**config.mk**
```make
export PLATFORM = asap7
export DESIGN_NAME = nibble_sequencer
export DESIGN_NICKNAME = d
export VERILOG_FILES = /design/src/rtl/nibble_sequencer.sv
export SDC_FILE = /design/constraint.sdc
export NUM_CORES = 1
export LEC_CHECK = 0
export BUFFER_PORTS_ARGS = -buffer_cell BUFx2_ASAP7_75t_R
export CORE_MARGIN = 1
export CORE_UTILIZATION = 41
export CORNER = TC
export DETAILED_ROUTE_END_ITERATION = 12
export PLACE_DENSITY = 0.69
export RECOVER_POWER = 100
export SLEW_MARGIN = 20
export SYNTH_ARGS = -nofsm -noshare
export SYNTH_HDL_FRONTEND = slang
export SYNTH_SLANG_ARGS = --single-unit
```
**constraint.sdc**
```tcl
# times in ps, capacitances in fF
create_clock -name clk -period 270 [get_ports clk]
set_clock_uncertainty 15 [all_clocks]
set_input_delay 13.5 -clock clk [delete_from_list [all_inputs] [get_ports clk]]
set_output_delay 13.5 -clock clk [all_outputs]
set_load 1 [all_outputs]
```
**src/rtl/nibble_sequencer.sv**
```systemverilog
// Fetch/execute controller for the 4-bit ALU/accumulator datapath.
// Optional CALL/RET support is enabled by defining NIBBLE_SEQ_CALL_EN.
module nibble_sequencer (
  input  logic       clk,
  input  logic       reset,
  input  logic       run,
  input  logic [7:0] rom_data,
  input  logic       c_in,
  input  logic       z_in,
  output logic [7:0] rom_addr,
  output logic [2:0] sel,
  output logic       accu_en,
  output logic       bus1_en,
  output logic       bus2_en,
  output logic [3:0] operand,
  output logic       out_valid,
  output logic       flag_c,
  output logic       flag_z,
  output logic       halted
);

  typedef enum logic [1:0] {S_FETCH, S_EXEC, S_JADDR, S_HALT} state_t;

  typedef enum logic [3:0] {
    OP_NOP  = 4'h0, OP_LIT  = 4'h1, OP_ADDI = 4'h2, OP_CMPI = 4'h3,
    OP_NAND = 4'h4, OP_SUBI = 4'h5, OP_OUT  = 4'h6, OP_JMP  = 4'h7,
    OP_JC   = 4'h8, OP_JNC  = 4'h9, OP_JZ   = 4'hA, OP_JNZ  = 4'hB,
    OP_CALL = 4'hC, OP_RET  = 4'hD, OP_RSV  = 4'hE, OP_HALT = 4'hF
  } op_t;

  state_t     state, state_nx;
  logic [7:0] pc, pc_nx;
  logic [7:0] ir, ir_nx;
  logic       flags_ld;
  op_t        op;

`ifdef NIBBLE_SEQ_CALL_EN
  logic [7:0] ret, ret_nx;
`endif

  assign op = op_t'(ir[7:4]);

  always_ff @(posedge clk or negedge reset) begin
    if (!reset) begin
      state  <= S_FETCH;
      pc     <= '0;
      ir     <= '0;
      flag_c <= 1'b0;
      flag_z <= 1'b0;
`ifdef NIBBLE_SEQ_CALL_EN
      ret    <= '0;
`endif
    end else begin
      state <= state_nx;
      pc    <= pc_nx;
      ir    <= ir_nx;
      if (flags_ld) begin
        flag_c <= c_in;
        flag_z <= z_in;
      end
`ifdef NIBBLE_SEQ_CALL_EN
      ret   <= ret_nx;
`endif
    end
  end

  always_comb begin
    state_nx  = state;
    pc_nx     = pc;
    ir_nx     = ir;
    rom_addr  = pc;
    sel       = 3'd0;
    accu_en   = 1'b0;
    bus1_en   = 1'b0;
    bus2_en   = 1'b0;
    operand   = '0;
    out_valid = 1'b0;
    flags_ld  = 1'b0;
    halted    = 1'b0;
`ifdef NIBBLE_SEQ_CALL_EN
    ret_nx    = ret;
`endif

    unique case (state)
      S_FETCH: begin
        if (run) begin
          ir_nx    = rom_data;
          pc_nx    = pc + 8'd1;
          state_nx = S_EXEC;
        end
      end

      S_EXEC: begin
        state_nx = S_FETCH;
        case (op)
          OP_LIT: begin
            sel = 3'd2; bus1_en = 1'b1; accu_en = 1'b1; operand = ir[3:0]; flags_ld = 1'b1;
          end
          OP_ADDI: begin
            sel = 3'd3; bus1_en = 1'b1; accu_en = 1'b1; operand = ir[3:0]; flags_ld = 1'b1;
          end
          OP_CMPI: begin
            sel = 3'd1; bus1_en = 1'b1; operand = ir[3:0]; flags_ld = 1'b1;
          end
          OP_NAND: begin
            sel = 3'd4; bus1_en = 1'b1; accu_en = 1'b1; operand = ir[3:0]; flags_ld = 1'b1;
          end
          OP_SUBI: begin
            sel = 3'd1; bus1_en = 1'b1; accu_en = 1'b1; operand = ir[3:0]; flags_ld = 1'b1;
          end
          OP_OUT: begin
            bus2_en = 1'b1; out_valid = 1'b1;
          end
          // PC already points at the target byte; JADDR reads it, a miss skips it
          OP_JMP, OP_JC, OP_JNC, OP_JZ, OP_JNZ: begin
            if ((op == OP_JMP) ||
                (op == OP_JC  &&  flag_c) || (op == OP_JNC && !flag_c) ||
                (op == OP_JZ  &&  flag_z) || (op == OP_JNZ && !flag_z))
              state_nx = S_JADDR;
            else
              pc_nx = pc + 8'd1;
          end
`ifdef NIBBLE_SEQ_CALL_EN
          OP_CALL: begin
            ret_nx   = pc + 8'd1;
            state_nx = S_JADDR;
          end
          OP_RET: pc_nx = ret;
`endif
          OP_HALT: state_nx = S_HALT;
          default: ;
        endcase
      end

      S_JADDR: begin
        pc_nx    = rom_data;
        state_nx = S_FETCH;
      end

      S_HALT: halted = 1'b1;

      default: state_nx = S_FETCH;
    endcase
  end

endmodule

```
Word level (Yosys, flattened, before mapping)
Index checks and enable logic that the tools add are counted.
{"block": "totals", "reg_bits": 20, "in_bits": 13, "output_inout_bits": 22, "elab_cells": 62}
{"block": "classes", "n_addsub": 1, "n_eq_ne": 18, "mux": 19, "n_reduce_logical": 19}
{"operator": "$mux 8", "n": 3}
{"operator": "$pmux 8 s3", "n": 1}
{"operator": "$eq 4x4->1 const B", "n": 5}
{"operator": "$eq 4x3->1 const B", "n": 4}
{"operator": "$pmux 3 s4", "n": 1}
{"operator": "$reduce_or 5->1", "n": 2}
{"operator": "$add 8x1->8 const B", "n": 1}
{"operator": "$eq 4x2->1 const B", "n": 2}
{"operator": "$mux 4", "n": 2}
{"operator": "$mux 1", "n": 7}
{"operator": "$ne 2x2->1 const B", "n": 3}
{"operator": "$pmux 2 s3", "n": 1}
{"operator": "$eq 2x2->1 const B", "n": 2}
{"operator": "$eq 4x1->1 const B", "n": 1}
{"operator": "$logic_and 1x1->1", "n": 4}
{"operator": "$logic_or 1x1->1", "n": 4}
{"operator": "$mux 2", "n": 2}
{"operator": "$pmux 2 s2", "n": 1}
{"operator": "$reduce_and 2->1", "n": 2}
{"operator": "$reduce_and 4->1", "n": 1}
{"operator": "$reduce_or 4->1", "n": 1}
{"operator": "$mux 3", "n": 1}
{"operator": "$reduce_bool 3->1", "n": 1}
{"operator": "$eq 2x1->1 const B", "n": 1}
{"operator": "3 further kinds", "n": 4}

Longest topological paths before layout
Gate-level depths: netlist of the first run.
{"block": "depth", "depth_word": 9, "depth_mapped": 7, "ltp_nobuf": 5}

Least setup slack after synthesis of the first run
OpenSTA, ideal clock, no wires.
{"block": "synth_path", "path_type": "register to register", "startpoint": "register ir[5]", "endpoint": "register pc[0], in the netlist rom_addr[0]", "setup_time_ps": 19.3, "t_arrival_ps": 237.1, "required_ps": 235.7, "slack_ps": -1.5, "path_stages_with_launch": 7, "path_buffers": 1, "period_less_slack_ps": 271.5, "cell_sequence": "DFFASRHQNx1 -> BUFx6f -> AND2x4 -> AO21x1 -> XNOR2x1 -> OAI21x1 -> AO211x2"}
{"block": "synth_between", "elab_chain_cells": 8, "elab_cells_between_ends": 17, "classes_between": "eq/ne (7); reduce/logical (10)"}
{"element": "start: declaration", "line_no": "33", "source": "logic [7:0] ir, ir_nx;"}
{"element": "start signal: assignment", "line_no": "56", "source": "ir <= ir_nx;"}
{"element": "$eq 4x4->1", "line_no": "95, 117"}
{"element": "$logic_and 1x1->1", "line_no": "117", "source": "(op == OP_JC && flag_c) || (op == OP_JNC && !flag_c) ||"}
{"element": "$logic_or 1x1->1", "line_no": "116", "source": "if ((op == OP_JMP) ||"}
{"element": "$logic_or 1x1->1 (2 in a row)", "line_no": "117"}
{"element": "$logic_or 1x1->1", "line_no": "118", "source": "(op == OP_JZ && flag_z) || (op == OP_JNZ && !flag_z))"}
{"element": "$ne 2x2->1 (no source line)"}
{"element": "$reduce_and 4->1 (no source line) *"}
{"element": "end signal: assignment", "line_no": "55", "source": "pc <= pc_nx;"}
{"element": "end: declaration", "line_no": "32", "source": "logic [7:0] pc, pc_nx;"}
Mark *: on every way between the ends. The rest lies on a longest branch, timed or not.
A chain may end at the register's enable or synchronous reset.

Worst setup path after layout of the first run
{"block": "layout_path", "startpoint": "register ir[5]", "endpoint": "output operand[2]"}
{"block": "layout_between", "elab_chain_cells": 4, "elab_cells_between_ends": 8, "classes_between": "eq/ne (5); mux (2); reduce/logical (1)"}
{"element": "$eq 4x3->1, or another cell as far along", "line_no": "95", "source": "case (op)"}
{"element": "$reduce_or 5->1 (no source line) *"}
{"element": "$mux 4 *", "line_no": "95"}
{"element": "$mux 4 *", "line_no": "84", "source": "unique case (state)"}
{"element": "end: declaration", "line_no": "15", "source": "output logic [3:0] operand,"}
Marks and branches as above.

==> results of run 1 <==
what timing repair did:
| item | 4_1_cts | 5_1_grt |
|---|---|---|
| endpoints found under the setup margin | 10 | 21 |
| hold endpoints to repair | 37 | 2 |
| setup buffers | 5 | 4 |
| pin swaps | 6 | 5 |
| resized for setup | 6 | 6 |
| hold buffers | 23 | 2 |
flip-flops by register name, indices dropped and copies added (netlist names):
name / cells
ir: 8
rom_addr: 8
state: 2
flag_c: 1
flag_z: 1
through the flow:
stage / std cells / hold WS [ps] / power (uW) / setup TNS [ps]
after floorplan: 168 / -22.7 / 529 / -1.47
after global placement: 258 / 14.6 / 627 / 0
after detailed placement: 258 / 15.2 / 634 / -3.86
after CTS: 289 / 0.619 / 705 / -146
after global routing: 294 / 0.581 / 738 / -289
final: 294 / 1.39 / 713 / -205
cell families after synthesis:
kind of cell | Yosys count | synth area share
DFF | 20 | 0.384
buffers and inverters | 29 | 0.0982
other | 1 | 0.00221
xor gates and xnor gates | 3 | 0.0251
and+or+nand+nor | 52 | 0.238
AOI/OAI and AO/OA | 44 | 0.253
layout make-up:
class | instances | area share
Clock buffer | 3 | 0.00785
Inverter | 18 | 0.0304
Multi-Input combinational cell | 99 | 0.367
Sequential cell | 20 | 0.272
Tap cell | 50 | 0.0523
Tie cell | 20 | 0.0314
Timing Repair Buffer | 84 | 0.239
synth_stat cells:
cell         number
AND2x2            9
AND2x4            1
AND3x1            7
AND4x1            2
AND5x1            1
AO211x2           1
AO21x1           17
AO221x2           1
AOI21x1           1
AOI221x1          1
AOI22x1           1
BUFx2             4
BUFx3             3
BUFx4f            1
BUFx6f            3
DFFASRHQNx1      20
INVx1            16
INVx2             1
INVx3             1
NAND2x1           6
NOR2x1           16
OA211x2           8
OA21x2            4
OA22x2            3
OAI21x1           5
OAI22x1           2
OR2x2             2
OR3x1             6
OR4x1             2
TIEHIx1           1
XNOR2x1           1
XNOR2x2           1
XOR2x2            1
worst min-delay path, delay by kind of cell:
family	cells	cell delay (ps)
AOI/OAI and AO/OA	2	28
buffers and inverters	3	41
layout by cell type (no fill, tap or decap), types with 2 or more instances in the layout:
master,netlist,final
BUFx2,4,62
OR2x2,2,2
NOR2x1,16,16
OR3x1,6,6
AND4x1,2,2
AO21x1,17,17
OA21x2,4,4
OAI22x1,2,2
BUFx3,3,22
BUFx6f,3,3
NAND2x1,6,6
OA211x2,8,8
TIEHIx1,1,20
DFFASRHQNx1,20,20
INVx2,1,2
INVx1,16,15
OAI21x1,5,5
AND3x1,7,6
OA22x2,3,3
AND2x2,9,9
final timing paths:
kind                        startpoint           to  slack [ps]
min in group asynchronous        reset  rom_addr[3]           4
hold reg to reg            rom_addr[6]  rom_addr[6]          52
hold / removal             rom_data[3]  rom_addr[3]           1
setup / recovery                 ir[5]   operand[2]         -30
setup reg to reg                 ir[5]  rom_addr[1]          -7
max in group asynchronous        reset     state[0]         210
where the power goes:
part	internal, uW	switching [uW]	total, uW
combinational	265	228	493
sequential	147	35.9	183
clock	11.7	26.1	37.8
total	423	290	713
per-layer routing:
layer	wire, microns	up-vias	global-route usage
M7	0	-	0
M3	230	106	0.154
M4	40	27	0.0189
M5	20	0	0.0247
M6	0	0	0
M2	148	908	0.130
M1	-	673	-
==> reports/qor.yml, run 1 <==
floorplan:
  die_h_microns: 8.94
  rows: 25
  die_area_sq_um: 79.9
  start_util: 0.423
  die_x_microns: 8.94
  design.portCount: 35
  core_area_sq_um: 46.7
cts:
  clock_sinks: 20
  clkTransAtPathRegs_ps: 34
  root_buffer: "BUFx2"
  cts_tree: "built"
  clk_path_buf_depth: 2
  clock_latency_ps: 46
  htreeDepth: 1
  cts_buffers: 3
sta:
  worst_slew_pin_slew_ps: 90.8
  rsz0062_at_grt: "true"
  finalHoldViolations: 0
  fmax_ghz: 3.34
  setup_viol: 15
  slew_headroom: 0.716
  post-route-period-util: 1.11
  setup_ws_ps: -29.6
  finalMaxSlewViolations: 0
  period_minus_slack_ps: 300
place:
  gp_congestion: 0.509
  io_buffer_count: 34
  dp_hpwl_microns: 321
  placed_cell_area_sq_um: 25.0
  pre_cts_ws_ps: -2.25
cells_and_area:
  final.fill_count: 261
  final_core_util: 0.597
  finalInstanceArea_sq_um: 27.9
  final_net_count: 259
  area_growth_pct: 41.0
  n_antenna_cell: 0
  drive_gt1_frac: 0.504
  seqCellArea_sq_um: 7.58
  multiInputGateArea_sq_um: 10.2
worst_setup_path:
  worstSetupPathType: "reg2out"
  crit_required_ps: 242
  reg2reg_depth: 8
  worstPathMaxFanout: 7
  path_cells: "BUFx3, NOR2x1, AO21x1, OR4x2, NOR2x1, BUFx3"
  path_buf_inv: 2
  crit_family: "simple AND/OR/NAND/NOR gates"
  critPathSlowestCell: "DFFASRHQNx1"
  startpoint_type: "flop"
  end_kind: "output port"
  cp.arrival_ps: 271
  cp_slowest_stage_delay_ps: 66
  cp.depth: 6
global_route:
  grt_pass1_vias: 1669
  grt-ovfl-total: 0
  gr-usage-all-layers: 0.0678
  grt_max_degree: 21
  grt_pass1_wl_microns: 696
route:
  routed-via-count: 1714
  final_antenna_net_count: 0
  drcViolationCount: 0
  wl_per_cell_microns: 1.50
  vias_per_cell: 5.83
  drtPass1Iterations: 4
  drtIter0Drc: 37
  drt-total-wl_microns: 440
run_status:
  status: "finished, violations left"
  violations: "setup timing"
synthesis:
  yosysSeqAreaShare: 0.384
  synth_top_cell_area_share: 0.384
  ys_seq_elements: 20
  yosysWarnings: 1
  syn_inst: 149
  netlist_area_sq_um: 19.8
  ys_types: 33
  yosys-top-cells-area: "DFFASRHQNx1 38%, AO21x1 7.5%, NOR2x1 7.1%"
  syn_avg_cell_area_sq_um: 0.133
  yosysTopAreaCell: "DFFASRHQNx1"
job:
  max_cap_violations: 0
worst_hold_path:
  hold_depth: 5
  hold_path.class: "in2reg"
power_and_ir_drop:
  ir_worst_vdd_mv: 5.37
  p_per_area_nw_per_um2: 25600
  leakage_uw: 0.0216
Note: power is estimated with default switching activity, not from simulation.
==> run 2, diff against run 1 <==
Settings changed: CELL_PAD_IN_SITES_DETAIL_PLACEMENT from default to 0, CELL_PAD_IN_SITES_GLOBAL_PLACEMENT from default to 1, CORE_UTILIZATION 41 to 38, PLACE_DENSITY 0.69 to 0.79.
==> reports/qor.yml, run 2 (same netlist as run 1, synthesis figures left out) <==
run_status:
  status: "finished, violations left"
  violations: "setup timing"
floorplan:
  start_util: 0.392  # -0.0316
  die_area_sq_um: 84.8  # +6.1%
  die_h_microns: 9.21  # +3.0%
  core_area_sq_um: 50.4  # +8.1%
  die_x_microns: 9.21  # +3.0%
  rows: 26  # +4.0%
  design.portCount: 35  # unchanged
cts:
  clkTransAtPathRegs_ps: 33  # about the same
  clk_path_buf_depth: 2  # unchanged
  cts_buffers: 3  # unchanged
  clock_sinks: 20  # unchanged
  clock_latency_ps: 47  # about the same
  root_buffer: "BUFx2"
  cts_tree: "built"
  htreeDepth: 1  # unchanged
place:
  placed_cell_area_sq_um: 25.0  # +0.12%
  dp_hpwl_microns: 336  # +4.7%
  place_inst: 259  # +0.39%
  io_buffer_count: 34  # unchanged
  gp_congestion: 0.524  # +2.9%
route:
  wl_m3_microns: 238  # +3.5%
  routed-via-count: 1697  # -0.99%
  wl_m2_microns: 151  # +2.0%
  final_antenna_net_count: 0  # unchanged
  wl_m4_microns: 34  # -15%
  drtIter0Drc: 31  # -16%
  vias_per_cell: 5.75  # -1.3%
  drcViolationCount: 0  # unchanged
  drtPass1Iterations: 2  # -2
  wl_per_cell_microns: 1.51  # +1.0%
  drt-total-wl_microns: 446  # +1.4%
worst_hold_path:
  hold_path.class: "in2reg"
  hp-start: "rom_data[3]"
cells_and_area:
  final_net_count: 258  # -0.39%
  final_cell_mix: "62 x BUFx2, 21 x BUFx3, 20 x DFFASRHQNx1, 20 x TIEHIx1, 17 x AO21x1"
  final_common_cell: "BUFx2"
  final_core_util: 0.554  # -0.0431
  drive_gt1_frac: 0.498  # -0.00616
  area_growth_pct: 41.4
  seqCellArea_sq_um: 7.58  # unchanged
  final.fill_count: 298  # +14%
  multiInputGateArea_sq_um: 10.3  # +1.0%
  n_antenna_cell: 0  # unchanged
  finalInstanceArea_sq_um: 27.9  # +0.26%
  instances_no_fill: 295  # +0.34%
global_route:
  grt_max_degree: 21  # unchanged
  grt_pass1_vias: 1715  # +2.8%
  grt_pass1_wl_microns: 737  # +5.9%
  gr-usage-all-layers: 0.0657  # -0.00203
  grt-ovfl-total: 0  # unchanged
sta:
  fmax_ghz: 3.41  # +2.2%
  finalHoldViolations: 0  # unchanged
  period_minus_slack_ps: 293  # -6.37 ps
  slew_headroom: 0.716  # about the same
  rsz0062_at_grt: "true"
  setup_ws_ps: -23.2  # +6.37 ps
  finalMaxSlewViolations: 0  # unchanged
  post-route-period-util: 1.09  # -0.0236
  setup_viol: 12  # -3
  worst_slew_pin_slew_ps: 90.8  # -0.0521 ps
job:
  max_cap_violations: 0  # unchanged
power_and_ir_drop:
  ir_worst_vdd_mv: 5.92  # +10%
  clockPowerShare: 0.054  # about the same
  p_per_area_nw_per_um2: 25500  # -0.31%
  pwr-share-comb: 0.689  # -0.002
  switchingPower_uw: 291  # +0.18%
  leakage_uw: 0.0215  # -0.21%
  power.internal_uw: 422  # -0.20%
  switching_share: 0.408  # +0.000916
  p_seq_frac: 0.258  # +0.002
worst_setup_path:
  cp.arrival_ps: 265  # -6 ps
  worstSetupPathType: "reg2out"
  path_cells: "BUFx3, NOR2x1, AO21x1, OR4x2, NOR2x1, BUFx3"
  end_kind: "output port"
  cp_slowest_stage_delay_ps: 65  # about the same
  crit_required_ps: 242  # about the same
  critPathSlowestCell: "DFFASRHQNx1"
  worstPathMaxFanout: 6  # -1
  startpoint: "ir[5]"
  startpoint_type: "flop"
  r2r-start: "state[1]"
[run 2: path summary, 6_finish.rpt]
path	to	slack, ps	cells past startpoint
hold / removal	rom_addr[3]	0.7	5
max in group asynchronous	flag_c	210	4
setup reg to reg	rom_addr[7]	-10	6
setup / recovery	operand[3]	-23	6
hold reg to reg	rom_addr[6]	53	1
min in group asynchronous	rom_addr[3]	5	4
[run 2: routing by layer]
| metal | part of all wire | up-vias | track usage |
|---|---|---|---|
| M1 | - | 670 | - |
| M5 | 0.049 | 0 | 0.0243 |
| M7 | 0 | - | 0 |
| M4 | 0.076 | 26 | 0.0171 |
| M3 | 0.53 | 100 | 0.151 |
| M6 | 0 | 0 | 0 |
| M2 | 0.34 | 901 | 0.123 |
[run 2: cell type report]
type                       instances  area share
clock buffer                       3     0.00783
tap                               52      0.0543
inverter                          18      0.0303
timing repair buffer              83       0.235
tie                               20      0.0313
multi-input combinational         99       0.370
sequential                        20       0.271
[run 2: worst max-delay path, delay by kind of cell, from the launching register on]
family / cells / cell delay, ps
buf+inv: 2 / 42
flops: 1 / 65
compound gates: 1 / 25
simple gates: 3 / 86
[run 2: what timing repair did]
| item | in CTS | in global routing |
|---|---|---|
| hold buffers | 23 | 3 |
| pin swaps | 5 | 5 |
| setup buffers | 6 | 2 |
| hold endpoints to repair | 37 | 3 |
| setup endpoints to repair | 12 | 21 |
| resized for setup | 6 | 4 |
[run 2: power by group through the flow]
stage	clock, uW	combinational, uW	sequential (uW)
after floorplan	0	346	183
after global placement	0	439	188
after detailed placement	0	445	189
after CTS	38.6	485	184
after global routing	40.6	512	187
final	38.2	491	184
[run 2: per-stage QoR]
| step | setup WS [ps] | power, uW | TNS (ps) | hold slack, ps |
|---|---|---|---|---|
| finish | -23.2 | 713 | -157 | 0.656 |
| global route | -32.9 | 740 | -287 | 0.925 |
| CTS | -25.7 | 708 | -189 | 0.526 |
| detailed placement | -1.44 | 634 | -2.65 | 16.0 |
| global placement | 3.99 | 627 | 0 | 14.8 |
| floorplan | -1.47 | 529 | -1.47 | -22.7 |
==> run 3, diff against run 2 <==
Settings changed: SETUP_SLACK_MARGIN from default to 20.0.
==> reports/qor.yml, run 3 (same netlist as run 1, synthesis figures left out) <==
route:
  wl_m2_microns: 160  # +6.0%
  drtIter0Drc: 47  # +52%
  drcViolationCount: 0  # unchanged
  vias_per_cell: 5.78  # +0.52%
  wl_m3_microns: 232  # -2.5%
  drtPass1Iterations: 4  # +2
  routed-via-count: 1781  # +4.9%
  wl_per_cell_microns: 1.46  # -3.6%
  wl_m4_microns: 34  # unchanged
  final_antenna_net_count: 0  # unchanged
  drt-total-wl_microns: 449  # +0.67%
cells_and_area:
  instances_no_fill: 308  # +4.4%
  n_antenna_cell: 0  # unchanged
  final_common_cell: "BUFx2"
  area_growth_pct: 50.1
  drive_gt1_frac: 0.523  # +0.0255
  final_cell_mix: "58 x BUFx2, 34 x BUFx3, 20 x DFFASRHQNx1, 20 x TIEHIx1, 17 x AO21x1"
  final_core_util: 0.588  # +0.0341
  final_net_count: 270  # +4.7%
worst_setup_path:
  worstPathMaxFanout: 4  # -2
  worstSetupPathType: "reg2out"
  cp.arrival_ps: 272  # +7 ps
  end_kind: "output port"
  startpoint_type: "flop"
  crit_required_ps: 242  # about the same
cts:
  cts_buffers: 3  # unchanged
  clock_sinks: 20  # unchanged
  clock_latency_ps: 47  # about the same
  cts_tree: "built"
  clk_path_buf_depth: 2  # unchanged
  root_buffer: "BUFx2"
  htreeDepth: 1  # unchanged
  clkTransAtPathRegs_ps: 36  # +3 ps
place:
  gp_congestion: 0.533  # +1.8%
  io_buffer_count: 34  # unchanged
  dp_hpwl_microns: 341  # +1.5%
  place_inst: 267  # +3.1%
sta:
  setup_viol: 21  # +9
  period_minus_slack_ps: 300  # +6.80 ps
  slew_headroom: 0.713  # -0.00350
  finalMaxSlewViolations: 0  # unchanged
  worst_slew_pin_slew_ps: 91.9  # +1.12 ps
  fmax_ghz: 3.33  # -2.3%
  finalHoldViolations: 0  # unchanged
  post-route-period-util: 1.11  # +0.0252
  rsz0062_at_grt: "true"
  setup_ws_ps: -30.0  # -6.80 ps
run_status:
  status: "finished, violations left"
  violations: "setup timing"
floorplan:
  die_area_sq_um: 84.8  # unchanged
  rows: 26  # unchanged
  die_x_microns: 9.21  # unchanged
  core_area_sq_um: 50.4  # unchanged
  start_util: 0.392  # unchanged
  die_h_microns: 9.21  # unchanged
  design.portCount: 35  # unchanged
power_and_ir_drop:
  finalPower_uw: 780  # +9.4%
  p_per_area_nw_per_um2: 26300  # +3.0%
  leakage_uw: 0.0246  # +14%
  ir_worst_vdd_mv: 5.08  # -14%
global_route:
  grt_max_degree: 21  # unchanged
  grt_pass1_wl_microns: 742  # +0.68%
  grt-ovfl-total: 0  # unchanged
  grt_pass1_vias: 1711  # -0.23%
  gr-usage-all-layers: 0.0663  # +0.000577
worst_hold_path:
  hold_path.class: "in2async"
job:
  max_cap_violations: 0  # unchanged
[run 3: cell count changes in the layout (fill, tap and decap cells not counted), sizes merged]
cell | before | now
BUF | 86 | 99
[run 3: path summary, 6_finish.rpt]
path                                  start  cells after the start     endpoint  slack (ps)
worst max-delay path                  ir[6]                      6   operand[2]         -30
worst min-delay path                  reset                      4  rom_addr[5]           2
worst max register to register        ir[5]                      7  rom_addr[6]         -17
worst min register to register  rom_addr[6]                      1  rom_addr[6]          51
max in group asynchronous             reset                      4     state[0]         210
min in group clk                rom_data[7]                      4        ir[7]           2
[run 3: per-stage QoR]
step / TNS (ps) / instance area, sq um / setup slack, ps / hold WS, ps
final: -304 / 29.7 / -30.0 / 1.64
after global routing: -441 / 29.7 / -37.7 / 0.0361
after CTS: -292 / 29.2 / -32.4 / 0.781
after detailed placement: -32.9 / 25.9 / -7.87 / 14.9
after global placement: -17.9 / 25.9 / -5.82 / 14.5
after floorplan: -0.529 / 20.8 / -0.529 / -22.7
[run 3: routing by layer]
metal / GRT usage / part of all wire
M4: 0.0181 / 0.076
M5: 0.0248 / 0.047
M6: 0 / 0
M2: 0.135 / 0.36
M3: 0.143 / 0.52
M7: 0 / 0
[run 3: critical path, cell delays in order, from the launching register on]
cell and delay [ps]:
DFFASRHQNx1 80, AND2x4 29, AO21x1 21, OR4x1 38, BUFx3 25, NOR2x1 11, BUFx3 19
[run 3: timing repair]
action / CTS / global route
resized for setup: 17 / 3
endpoints found under the setup margin: 22 / 22
pin swaps: 10 / 4
hold buffers: 26 / 0
endpoints found under the hold margin: 37 / 0
setup buffers: 7 / 4
[run 3: cell type report]
class / instances / area (sq um)
clock buffer: 4 / 0.394
fill: 273 / 20.8
inverter: 18 / 0.860
multi-input combinational: 99 / 10.6
sequential: 20 / 7.58
tap: 52 / 1.52
tie: 20 / 0.875
timing repair buffer: 95 / 7.86
[run 3: power by group]
group	switching [uW]	total, uW	internal, uW
clock network	27.7	51.6	23.9
registers	41.5	188	147
logic	233	540	306
